[config.mk]
export PLATFORM = asap7
export DESIGN_NAME = riscv_mc_control
export DESIGN_NICKNAME = d
export VERILOG_FILES = /design/src/rtl/riscv_mc_control.sv
export SDC_FILE = /design/constraint.sdc
export NUM_CORES = 1
export LEC_CHECK = 0
export BUFFER_PORTS_ARGS = -buffer_cell BUFx2_ASAP7_75t_R
export CORE_MARGIN = 2.5
export CORE_UTILIZATION = 45
export CORNER = BC
export CTS_CLUSTER_DIAMETER = 25
export DETAILED_ROUTE_END_ITERATION = 12
export PLACE_DENSITY = 0.75
export SYNTH_ARGS = -nofsm -noshare
export SYNTH_HDL_FRONTEND = slang
export SYNTH_SLANG_ARGS = --single-unit
[constraint.sdc]
# times in ps, capacitances in fF
create_clock -name clk -period 190 [get_ports clk]
set_input_delay 38 -clock clk [delete_from_list [all_inputs] [get_ports clk]]
set_output_delay 38 -clock clk [all_outputs]
set_load 1 [all_outputs]
[src/rtl/riscv_mc_control.sv]
// riscv_mc_control: multicycle control FSM for the simplified RISC-V core
// Sequences fetch/decode/execute/memory/writeback and drives the datapath
// mux selects, write strobes and ALUControl.
// Ports:
//   clk, reset            clock (rising edge), synchronous active-high reset
//   opcode/funct3/funct7_5 instruction fields from the instruction register
//   zero                  ALU zero flag (branch decision)
//   mem_ready             unified memory completes the access this cycle
//   PCWrite, AdrSrc, IRWrite, MemWrite, RegWrite  strobes and address select
//   ResultSrc, ALUSrcA, ALUSrcB, ALUControl       datapath selects
//   instr_retired         1-cycle pulse on the final cycle of an instruction
//   err_timeout           sticky memory-wait timeout flag
//   illegal_instr         only with ILLEGAL_TRAP_EN: high while trapped
// Build option ILLEGAL_TRAP_EN: undecoded instructions park in a trap state
// until reset instead of retiring as a NOP.
module riscv_mc_control #(
  parameter int MEM_TIMEOUT = 16,
  parameter int CNT_W       = 8
) (
  input  logic       clk,
  input  logic       reset,
  input  logic [6:0] opcode,
  input  logic [2:0] funct3,
  input  logic       funct7_5,
  input  logic       zero,
  input  logic       mem_ready,
  output logic       PCWrite,
  output logic       AdrSrc,
  output logic       IRWrite,
  output logic       MemWrite,
  output logic       RegWrite,
  output logic [1:0] ResultSrc,
  output logic [1:0] ALUSrcA,
  output logic [1:0] ALUSrcB,
  output logic [3:0] ALUControl,
  output logic       instr_retired,
  output logic       err_timeout
`ifdef ILLEGAL_TRAP_EN
  ,
  output logic       illegal_instr
`endif
);
  typedef enum logic [3:0] {
    S_FETCH, S_DECODE, S_MEMADR, S_MEMREAD, S_MEMWB, S_MEMWRITE,
    S_EXECR, S_EXECI, S_ALUWB, S_BEQ, S_JAL, S_TRAP
  } state_t;
  localparam logic [3:0] ALU_AND = 4'b0000;
  localparam logic [3:0] ALU_OR  = 4'b0001;
  localparam logic [3:0] ALU_ADD = 4'b0010;
  localparam logic [3:0] ALU_SUB = 4'b0110;
  localparam logic [CNT_W-1:0] TIMEOUT = CNT_W'(MEM_TIMEOUT);
`ifdef ILLEGAL_TRAP_EN
  localparam state_t ILL_NEXT = S_TRAP;
`else
  localparam state_t ILL_NEXT = S_FETCH;
`endif
  state_t           state_q, state_d;
  logic [CNT_W-1:0] wait_cnt_q, wait_cnt_d;
  logic             err_q, err_d;
  logic             is_ld, is_st, is_r, is_i, is_b, is_j, f3_ok, illegal, waiting;
  logic [3:0]       alu_fn;
  assign is_ld   = opcode == 7'b0000011;
  assign is_st   = opcode == 7'b0100011;
  assign is_r    = opcode == 7'b0110011;
  assign is_i    = opcode == 7'b0010011;
  assign is_b    = opcode == 7'b1100011;
  assign is_j    = opcode == 7'b1101111;
  assign f3_ok   = funct3 == 3'b000 || funct3 == 3'b110 || funct3 == 3'b111;
  assign illegal = !(is_ld || is_st || ((is_r || is_i) && f3_ok) ||
                     (is_b && funct3 == 3'b000) || is_j);
  // funct7_5 selects SUB only for R-type; for I-type that bit is immediate data
  assign alu_fn  = funct3 == 3'b111 ? ALU_AND :
                   funct3 == 3'b110 ? ALU_OR  :
                   (is_r && funct7_5) ? ALU_SUB : ALU_ADD;
  // counter only runs in memory wait states; any mem_ready clears it
  assign waiting    = (state_q == S_FETCH || state_q == S_MEMREAD || state_q == S_MEMWRITE) && !mem_ready;
  assign wait_cnt_d = !waiting ? '0 : (&wait_cnt_q) ? wait_cnt_q : wait_cnt_q + 1'b1;
  // flag registers at the edge ending the MEM_TIMEOUT-th consecutive wait cycle
  assign err_d      = err_q || (MEM_TIMEOUT != 0 && waiting && wait_cnt_d == TIMEOUT);
  always_comb begin
    state_d = state_q;
    case (state_q)
      S_FETCH:    state_d = mem_ready ? S_DECODE : S_FETCH;
      S_DECODE:   state_d = (is_ld || is_st)           ? S_MEMADR :
                            (is_r && f3_ok)            ? S_EXECR  :
                            (is_i && f3_ok)            ? S_EXECI  :
                            (is_b && funct3 == 3'b000) ? S_BEQ    :
                            is_j                       ? S_JAL    : ILL_NEXT;
      S_MEMADR:   state_d = is_st ? S_MEMWRITE : S_MEMREAD;
      S_MEMREAD:  state_d = mem_ready ? S_MEMWB : S_MEMREAD;
      S_MEMWRITE: state_d = mem_ready ? S_FETCH : S_MEMWRITE;
      S_EXECR, S_EXECI, S_JAL: state_d = S_ALUWB;
      S_MEMWB, S_ALUWB, S_BEQ: state_d = S_FETCH;
      S_TRAP:     state_d = S_TRAP;
      default:    state_d = S_FETCH;
    endcase
  end
  always_ff @(posedge clk) begin
    if (reset) begin
      state_q    <= S_FETCH;
      wait_cnt_q <= '0;
      err_q      <= 1'b0;
    end else begin
      state_q    <= state_d;
      wait_cnt_q <= wait_cnt_d;
      err_q      <= err_d;
    end
  end
  always_comb begin
    PCWrite       = 1'b0;
    AdrSrc        = 1'b0;
    IRWrite       = 1'b0;
    MemWrite      = 1'b0;
    RegWrite      = 1'b0;
    ResultSrc     = 2'b00;
    ALUSrcA       = 2'b00;
    ALUSrcB       = 2'b00;
    ALUControl    = ALU_ADD;
    instr_retired = 1'b0;
    case (state_q)
      S_FETCH: begin
        ALUSrcB   = 2'b10;
        ResultSrc = 2'b10;
        IRWrite   = mem_ready;
        PCWrite   = mem_ready;
      end
      S_DECODE: begin
        ALUSrcA = 2'b01;
        ALUSrcB = 2'b01;
`ifndef ILLEGAL_TRAP_EN
        instr_retired = illegal;
`endif
      end
      S_MEMADR: begin
        ALUSrcA = 2'b10;
        ALUSrcB = 2'b01;
      end
      S_MEMREAD: AdrSrc = 1'b1;
      S_MEMWB: begin
        ResultSrc     = 2'b01;
        RegWrite      = 1'b1;
        instr_retired = 1'b1;
      end
      S_MEMWRITE: begin
        AdrSrc        = 1'b1;
        MemWrite      = 1'b1;
        instr_retired = mem_ready;
      end
      S_EXECR: begin
        ALUSrcA    = 2'b10;
        ALUControl = alu_fn;
      end
      S_EXECI: begin
        ALUSrcA    = 2'b10;
        ALUSrcB    = 2'b01;
        ALUControl = alu_fn;
      end
      S_ALUWB: begin
        RegWrite      = 1'b1;
        instr_retired = 1'b1;
      end
      S_BEQ: begin
        ALUSrcA       = 2'b10;
        ALUControl    = ALU_SUB;
        PCWrite       = zero;
        instr_retired = 1'b1;
      end
      S_JAL: begin
        ALUSrcA = 2'b01;
        ALUSrcB = 2'b10;
        PCWrite = 1'b1;
      end
      default: ;
    endcase
    // reset kills every strobe in the same cycle so nothing partial is written
    if (reset) begin
      PCWrite       = 1'b0;
      AdrSrc        = 1'b0;
      IRWrite       = 1'b0;
      MemWrite      = 1'b0;
      RegWrite      = 1'b0;
      ResultSrc     = 2'b00;
      ALUSrcA       = 2'b00;
      ALUSrcB       = 2'b00;
      ALUControl    = ALU_ADD;
      instr_retired = 1'b0;
    end
  end
  assign err_timeout = err_q && !reset;
`ifdef ILLEGAL_TRAP_EN
  assign illegal_instr = state_q == S_TRAP && !reset;
`endif
endmodule
==> results.toml, run 1 <==
[global_routing]
grt_pass1_vias = 1543
track_usage = 0.04362
grt_max_degree = 12
grt_pass1_wl_um = 714
grt-ovfl-total = 0

[power_and_ir_drop]
p_leak_nw = 18.06
cellPowerDensity_nw_per_um2 = 9700
peakVddDrop_uv = 2652

[clock_network]
cts_hold_buf = 0
clock_sinks = 13
cts_buffers = 3
clkSlewWorstSetupHoldPaths_ps = 17
htreeDepth = 1
root_buffer = "BUFx2"
clockBufferDepth = 2
cts_tree = "done"
clock_latency_ps = 30

[drt]
highest_layer = "M5"
wl_m2_um = 156
dr_wl_m4_um = 57
dr.pass1.iters = 2
drcViolationCount = 0
drtIter0Drc = 21
via_per_inst = 6.345
drt-total-wl_um = 448
wl_per_cell_um = 1.757
drtAntennaViolNets = 0
wl_m3_um = 223
vias = 1618

[critical_path]
ff2ff_setup_slack_ps = 4
worst-path-max-fanout = 4
start_kind = "flop"
max_stage_delay_ps = 50
cp-end-kind = "output pin"
crit_top_cell = "AND2x2"
crit_cells = 6
crit_buf_inv = 2
timing.rr.end = "err_q"
worstSetupEndpoint = "instr_retired"
crit_type = "reg2out"
reg2reg_from = "state_q[1]"
critPathTopFamily = "flip-flops"
worstRegToRegCells = 6
crit_arrival_ps = 176
crit_slowest_cell = "DFFHQNx1"
crit_start = "state_q[3]"
crit_chain = "INVx2 -> AND2x2 -> AO21x1 -> AO32x1 -> AND2x2 -> BUFx3"
crit_required_ps = 152

[sta]
timing.fmax_ghz = 4.678
setup_viol = 14
fin_crit_ps = 213.7
rsz0062_at_grt = "yes"
fin_crit_sh = 1.125
max-slew-margin-rel = 0.8721
finalWorstSetupSlack_ps = -23.74
hold_viol_final = 0
worst_pin_slew_ps = 40.94
fin_skew_ps = 1.764
slew_viol_final = 0

[logic_synthesis]
syn_area_um2 = 16.67
synth_compound_area_frac = 0.2651
synth_fa_ha_area_frac = 0
synth_area_per_cell_um2 = 0.1104
synth_cell_types = 29
ys_ff_latch = 13
syn-num-nets = 166
synth_top_area_cell = "DFFHQNx1"
synth_cells = 151
seq_area_frac_synth = 0.2275
synthTopCellsByArea = "DFFHQNx1, OA21x2, AND2x2, AO21x1, NAND2x1"
synth_top_area_frac = 0.2275
yosysWarnings = 1
synthSimpleGateAreaFrac = 0.3815
synthXorXnorAreaFrac = 0.03850
synth_comb_area_leader = "simple AND/OR/NAND/NOR gates"

[final_layout]
syn_to_final_growth_pct = 40.42
fin_cells = 255
stdcell_area_um2 = 23.40
nets = 229
drive_gt1_frac = 0.5399
n_antenna_cell = 0
n_fill_cell = 185

[die]
initial_core_util = 0.4903
core_um2 = 33.99
dieArea_um2 = 122.9
die_w_um = 11.09
row_count = 21
die_h_um = 11.09
pin_count = 32

[hold_path]
hold_depth = 2
hold_path_class = "in2reg"

[placed_design]
port_buffers = 30
gp_congestion = 0.4913
hpwl_um = 362.5
dpl_cell_area_um2 = 21.96
dp.cells = 242

[run_status]
violations = "setup timing"
outcome = "complete, but fails checks"

[job]
drv_cap = 0
[power breakdown]
part / internal [mW] / switching (mW) / leakage, nW
clock: 0.0280 / 0.0327 / 0.174
combinational: 0.0337 / 0.0275 / 15.7
sequential: 0.104 / 0.000899 / 2.18
total: 0.166 / 0.0610 / 18.1
[synth_stat cells]
library cell  instances
OR4x1                 4
OR3x1                 7
OR5x1                 3
XOR2x2                4
NOR2x1               10
BUFx2                 7
NAND2x1              10
OA21x2               13
AOI211x1              1
AO21x1               10
AND4x1                7
NOR3x1                1
AO221x1               1
OAI21x1               3
INVx1                14
AND3x1                9
AO32x2                1
BUFx6f                1
AO32x1                3
TIELOx1               1
DFFHQNx1             13
OR4x2                 3
BUFx3                 1
AO22x1                1
INVx2                 1
AOI21x1               2
OA211x2               6
AND2x2               12
OR2x2                 2
[metal layers]
metal | up-vias | track usage
M4 | 13 | 0.02547
M5 | 0 | 0.01133
M3 | 104 | 0.08853
M2 | 838 | 0.08619
M7 | - | 0
M6 | 0 | 0
M1 | 663 | -
[layout make-up]
type                            instances  area [µm²]  share of cell area
Clock buffer                            4      0.2916             0.01246
Inverter                               15      0.6853             0.02928
Multi-Input combinational cell        113       11.53              0.4928
Sequential cell                        13       3.805              0.1626
Tap cell                               42       1.225             0.05234
Tie cell                                1     0.04374            0.001869
Timing Repair Buffer                   67       5.817              0.2486
[worst reg2reg max path, stage by stage (launching register included)]
cell and delay [ps]:
DFFHQNx2 52, BUFx3 19, XOR2x2 19, OR4x1 27, OA21x2 17, NOR2x1 20
AO32x2 26
[stage by stage]
step / util / worst slack (ps) / TNS (ps) / hold WS [ps] / total power [mW]
final: 0.6885 / -23.74 / -230.7 / 24.46 / 0.2270
after global routing: 0.6885 / -28.49 / -316.0 / 23.95 / 0.2338
after CTS: 0.6868 / -23.25 / -238.6 / 24.35 / 0.2281
after detailed placement: 0.6461 / -13.89 / -17.52 / 48.72 / 0.1673
after global placement: 0.6461 / -13.26 / -17.12 / 48.26 / 0.1664
after floorplan: - / 4.431 / 0 / 47.52 / 0.1424
[logic make-up (layout without fill, tap and decap cells)]
group           Yosys count  count (layout)
buf+inv                  24              86
flops                    13              13
other cells               1               1
simple gates             68              68
compound gates           41              41
xor+xnor                  4               4
[what timing repair did]
| item | in CTS | in global routing |
|---|---|---|
| hold endpoints to repair | 0 | 0 |
| endpoints found under the setup margin | 14 | 14 |
| gates resized for setup | 11 | 3 |
| setup buffers | 9 | 1 |
| pin swaps | 5 | 2 |
[sequential cells by signal, indices dropped and copies added, names as in the netlist]
signal and cells:
wait_cnt_q 8, state_q 4, err_q 1
[worst min-delay path by stage]
stage                      from             to
after floorplan           err_q          err_q
after global placement    err_q          err_q
after detailed placement  err_q          err_q
after CTS                 reset  wait_cnt_q[7]
after global routing      reset  wait_cnt_q[6]
final                     reset  wait_cnt_q[7]
[cell usage in the layout (no fill, tap or decap), types with 2 or more instances in the layout]
cell and count:
AND2x2 10, AND2x4 2, AND3x1 9, AND4x1 7, AO21x1 10, AO32x1 3, AOI21x1 2, BUFx2 29
BUFx3 36, BUFx6f 5, DFFHQNx1 12, INVx1 13, INVx2 2, NAND2x1 10, NOR2x1 10, OA211x2 6
OA21x2 13, OAI21x1 3, OR2x2 2, OR3x1 7, OR4x1 4, OR4x2 3, OR5x1 3, XOR2x2 4
Power figures use the tool's default switching activity.
==> inputs of run 2 (changes only) <==
--- a/config.mk
+++ b/config.mk
@@ -6,12 +6,14 @@
 export NUM_CORES = 1
 export LEC_CHECK = 0
 export BUFFER_PORTS_ARGS = -buffer_cell BUFx2_ASAP7_75t_R
+export CELL_PAD_IN_SITES_DETAIL_PLACEMENT = 1
+export CELL_PAD_IN_SITES_GLOBAL_PLACEMENT = 1
 export CORE_MARGIN = 2.5
-export CORE_UTILIZATION = 45
+export CORE_UTILIZATION = 36
 export CORNER = BC
 export CTS_CLUSTER_DIAMETER = 25
 export DETAILED_ROUTE_END_ITERATION = 12
-export PLACE_DENSITY = 0.75
+export PLACE_DENSITY = 0.78
 export SYNTH_ARGS = -nofsm -noshare
 export SYNTH_HDL_FRONTEND = slang
 export SYNTH_SLANG_ARGS = --single-unit
==> run 2 against run 1 <==
Against the previous run: the flow still finishes with violations (setup timing); critical path type unchanged; worst hold slack worse by 0.38 ps; total power up 3.4%; final area grew 5.5%; first-iteration DRC count rose to 3.1 times the previous value; clock skew grew 0.26 ps; critical path depth unchanged; clock power hardly changed; global-route usage is 0.23 points higher; non-clock buffer count increased by 7; combinational power increased by 12%; via count grew 3.3%.
==> results.toml, run 2 (synthesis results as in run 1) <==
[run_status]
outcome = "complete, but fails checks"
violations = "setup timing"

[die]
dieArea_um2 = 139.3
row_count = 24
core_um2 = 43.74
die_w_um = 11.80
die_h_um = 11.80
pin_count = 32
initial_core_util = 0.3810

[sta]
fin_tns_setup_ps = -194.3
finalWorstSetupSlack_ps = -24.36
fin_crit_sh = 1.128
hold_viol_final = 0
rsz0062_at_grt = "yes"
holdWs_ps = 24.08
worst_pin_slew_ps = 42.06
timing.fmax_ghz = 4.665
slew_viol_final = 0
max-slew-margin-rel = 0.8686
fin_skew_ps = 2.020
setup_viol = 13
fin_crit_ps = 214.4

[final_layout]
largest_reg_flops = 8
n_antenna_cell = 0
reg_top3 = "wait_cnt_q x8, state_q x4, err_q x1"
mostFrequentLayoutCells = "BUFx3, BUFx2, OA21x2, INVx1, DFFHQNx1"
top_register = "wait_cnt_q"
final_util = 0.5647
drive_gt1_frac = 0.5773
multi_input_area_um2 = 11.77
fin_cells = 268
regArea_um2 = 3.820
layout_commonest_cell = "BUFx3"
nets = 236
n_fill_cell = 360
stdcell_area_um2 = 24.70
syn_to_final_growth_pct = 48.21

[critical_path]
crit_arrival_ps = 176
max_stage_delay_ps = 44
crit_slowest_cell = "DFFHQNx1"
cp-end-kind = "output pin"
crit_type = "reg2out"
critPathTopFamily = "flip-flops"
crit_buf_inv = 2
reg2reg_from = "state_q[1]"
crit_start = "state_q[0]"
crit_required_ps = 152
worst-path-max-fanout = 10
start_kind = "flop"
crit_chain = "BUFx6f -> OR2x2 -> AO21x1 -> AO32x1 -> AND2x2 -> BUFx3"

[drt]
via_per_inst = 6.235
drtAntennaViolNets = 0
drt-total-wl_um = 546
dr.pass1.iters = 4
vias = 1671
drtIter0Drc = 66
drcViolationCount = 0
wl_per_cell_um = 2.037

[global_routing]
grt_pass1_wl_um = 833
grt_pass1_vias = 1712
grt-ovfl-total = 0
track_usage = 0.04592
grt_max_degree = 15

[job]
drv_cap = 0

[power_and_ir_drop]
power_uw = 234.8
cellPowerDensity_nw_per_um2 = 9505
p_leak_nw = 19.56
peakVddDrop_uv = 2573

[placed_design]
dpl_cell_area_um2 = 22.07
dp.cells = 248
gp_congestion = 0.4976
port_buffers = 30
hpwl_um = 412.3
pre_cts_slack_ps = -13.67

[clock_network]
clock_latency_ps = 30
cts_buffers = 3
cts_hold_buf = 0
cts_tree = "done"
root_buffer = "BUFx2"
htreeDepth = 1
clock_sinks = 13
clockBufferDepth = 2
clkSlewWorstSetupHoldPaths_ps = 17

[hold_path]
min_from = "reset"
hold_path_class = "in2reg"
-- run 2: final timing paths --
path                         to  slack [ps]  cells after the start
setup / recovery  instr_retired         -24                      6
hold / removal    wait_cnt_q[7]          24                      2
setup reg to reg          err_q           1                      6
hold reg to reg           err_q          49                      2
-- run 2: final cells by class --
type	count	area share
multi-input combinational	113	0.4764
tap	48	0.05667
sequential	13	0.1547
timing repair buffer	74	0.2704
tie	1	0.001771
inverter	15	0.02834
clock buffer	4	0.01181
-- run 2: routing by layer --
metal,part of all wire,track usage,routed length (µm),vias to the layer above
M1,-,-,-,677
M2,0.33,0.08273,179,884
M3,0.50,0.09859,274,90
M4,0.13,0.02777,71,20
M5,0.037,0.01300,20,0
M6,0,0,0,0
M7,0,0,0,-
-- run 2: worst register-to-register path: stages, from the launching register on --
cell      delay, ps
DFFHQNx2         52
BUFx3            21
XOR2x2           20
OR4x1            26
OA21x2           17
NOR2x1           21
AO32x2           26
-- run 2: what timing repair did --
action,CTS,global route
setup buffers,10,5
pin swaps,9,6
gates resized for setup,18,13
endpoints found under the setup margin,14,16
cloned,1,0
-- run 2: where the power goes --
group	switching, mW	internal [mW]
Sequential	0.00105	0.104
Combinational	0.0299	0.0387
Clock	0.0328	0.0280
Total	0.0638	0.171
==> inputs of run 3 (changes only) <==
--- a/config.mk
+++ b/config.mk
@@ -9,11 +9,13 @@
 export CELL_PAD_IN_SITES_DETAIL_PLACEMENT = 1
 export CELL_PAD_IN_SITES_GLOBAL_PLACEMENT = 1
 export CORE_MARGIN = 2.5
-export CORE_UTILIZATION = 36
+export CORE_UTILIZATION = 37
 export CORNER = BC
 export CTS_CLUSTER_DIAMETER = 25
 export DETAILED_ROUTE_END_ITERATION = 12
-export PLACE_DENSITY = 0.78
+export GPL_TIMING_DRIVEN = 0
+export PLACE_DENSITY = 0.77
+export SETUP_SLACK_MARGIN = 10.0
 export SYNTH_ARGS = -nofsm -noshare
 export SYNTH_HDL_FRONTEND = slang
 export SYNTH_SLANG_ARGS = --single-unit
==> constraint.sdc (replaced) <==
# times in ps, capacitances in fF
create_clock -name clk -period 200 [get_ports clk]
set_input_delay 40 -clock clk [delete_from_list [all_inputs] [get_ports clk]]
set_output_delay 40 -clock clk [all_outputs]
set_load 1 [all_outputs]
==> run 3 against run 2 <==
Against the previous run: the run still ends with setup timing unresolved; sequential power shrank 5%; global-route usage shrank 0.051 points; setup slack gained 2.2 ps; critical path type unchanged.
==> results.toml, run 3 (synthesis results as in run 1) <==
[run_status]
outcome = "complete, but fails checks"
violations = "setup timing"

[die]
die_h_um = 11.71
initial_core_util = 0.3872
core_um2 = 43.04
pin_count = 32
dieArea_um2 = 137.1
row_count = 24
die_w_um = 11.71

[sta]
fin_skew_ps = 1.946
worst_pin_slew_ps = 59.28
rsz0062_at_grt = "yes"
fin_crit_sh = 1.111
timing.fmax_ghz = 4.501
fin_tns_setup_ps = -150.1
fin_crit_ps = 222.2
max-slew-margin-rel = 0.8147
finalWorstSetupSlack_ps = -22.16
hold_viol_final = 0
setup_viol = 12
slew_viol_final = 0

[drt]
dr.pass1.iters = 2
drcViolationCount = 0
wl_per_cell_um = 2.062
vias = 1618
via_per_inst = 6.247
drt-total-wl_um = 534
drtIter0Drc = 26
drtAntennaViolNets = 0

[final_layout]
nets = 227
reg_top3 = "wait_cnt_q x8, state_q x4, err_q x1"
regArea_um2 = 3.820
n_fill_cell = 332
mostFrequentLayoutCells = "BUFx3, BUFx2, OA21x2, INVx1, DFFHQNx1"
syn_to_final_growth_pct = 47.51
top_register = "wait_cnt_q"
fin_cells = 259
final_util = 0.5711
layout_commonest_cell = "BUFx3"
multi_input_area_um2 = 11.82
largest_reg_flops = 8
drive_gt1_frac = 0.5640
stdcell_area_um2 = 24.58
n_antenna_cell = 0

[global_routing]
grt-ovfl-total = 0
grt_pass1_wl_um = 799
grt_pass1_vias = 1549
track_usage = 0.04541
grt_max_degree = 11

[placed_design]
port_buffers = 29
gp_congestion = 0.4996
hpwl_um = 359.3
dpl_cell_area_um2 = 20.18
dp.cells = 228

[clock_network]
cts_hold_buf = 0
htreeDepth = 1
cts_buffers = 3
clkSlewWorstSetupHoldPaths_ps = 18
clockBufferDepth = 2
clock_latency_ps = 31
cts_tree = "done"
clock_sinks = 13
root_buffer = "BUFx2"

[critical_path]
crit_required_ps = 160
crit_arrival_ps = 182
worstRegToRegCells = 8
max_stage_delay_ps = 46
cp-end-kind = "output pin"
crit_chain = "BUFx6f -> INVx4 -> AND2x4 -> NAND2x1 -> OR5x1 -> AOI21x1 -> BUFx3"
start_kind = "flop"
worst-path-max-fanout = 5
crit_type = "reg2out"
crit_slowest_cell = "DFFHQNx2"

[power_and_ir_drop]
power_uw = 219.6
cellPowerDensity_nw_per_um2 = 8934
peakVddDrop_uv = 2365
p_leak_nw = 20.48

[hold_path]
hold_depth = 2
hold_path_class = "in2reg"

[job]
drv_cap = 0
[run 3: cell type report]
cell class	count	area share
Timing Repair Buffer	57	0.2106
Inverter	15	0.03381
Tap cell	48	0.05694
Multi-Input combinational cell	113	0.4810
Clock buffer	4	0.01186
Buffer	8	0.04864
Tie cell	1	0.001779
Sequential cell	13	0.1554
[run 3: worst max-delay path, delay by kind of cell, from the launching register on]
family                 cells  cell delay [ps]
AO/OA/AOI/OAI              1               10
buffers and inverters      3               40
flip-flops                 1               46
AND/OR/NAND/NOR            3               54
[run 3: through the flow]
stage / worst slack [ps] / hold slack (ps)
2_1_floorplan: 10.43 / 47.52
3_3_place_gp: -18.73 / 48.17
3_5_place_dp: -20.41 / 48.67
4_1_cts: -20.43 / 24.47
5_1_grt: -26.82 / 24.92
6_report: -22.16 / 24.47
[run 3: worst paths after layout]
kind | start | endpoint | slack (ps)
min reg2reg | err_q | err_q | 49
max reg2reg | state_q[2] | err_q | 11
max | state_q[2] | ALUControl[2] | -22
min | reset | wait_cnt_q[7] | 24
[run 3: where the power goes]
group	leakage (nW)	total, mW	internal (mW)	switching [mW]
Combinational	18.1	0.0587	0.0320	0.0267
Sequential	2.22	0.100	0.0990	0.00145
Clock	0.174	0.0605	0.0266	0.0338
[run 3: repair_timing]
action,in CTS,in global routing
gates resized for setup,50,8
setup buffers,14,13
endpoints found under the setup margin,15,18
cloned,1,0
pin swaps,12,7
[run 3: routing by layer]
metal  routed length [µm]  up-vias  global-route usage
M2                    178      873             0.08239
M4                     67       15             0.03071
M5                     18        0             0.01344
M6                      0        0                   0
M7                      0        -                   0
M3                    269       71             0.09387
M1                      -      659                   -
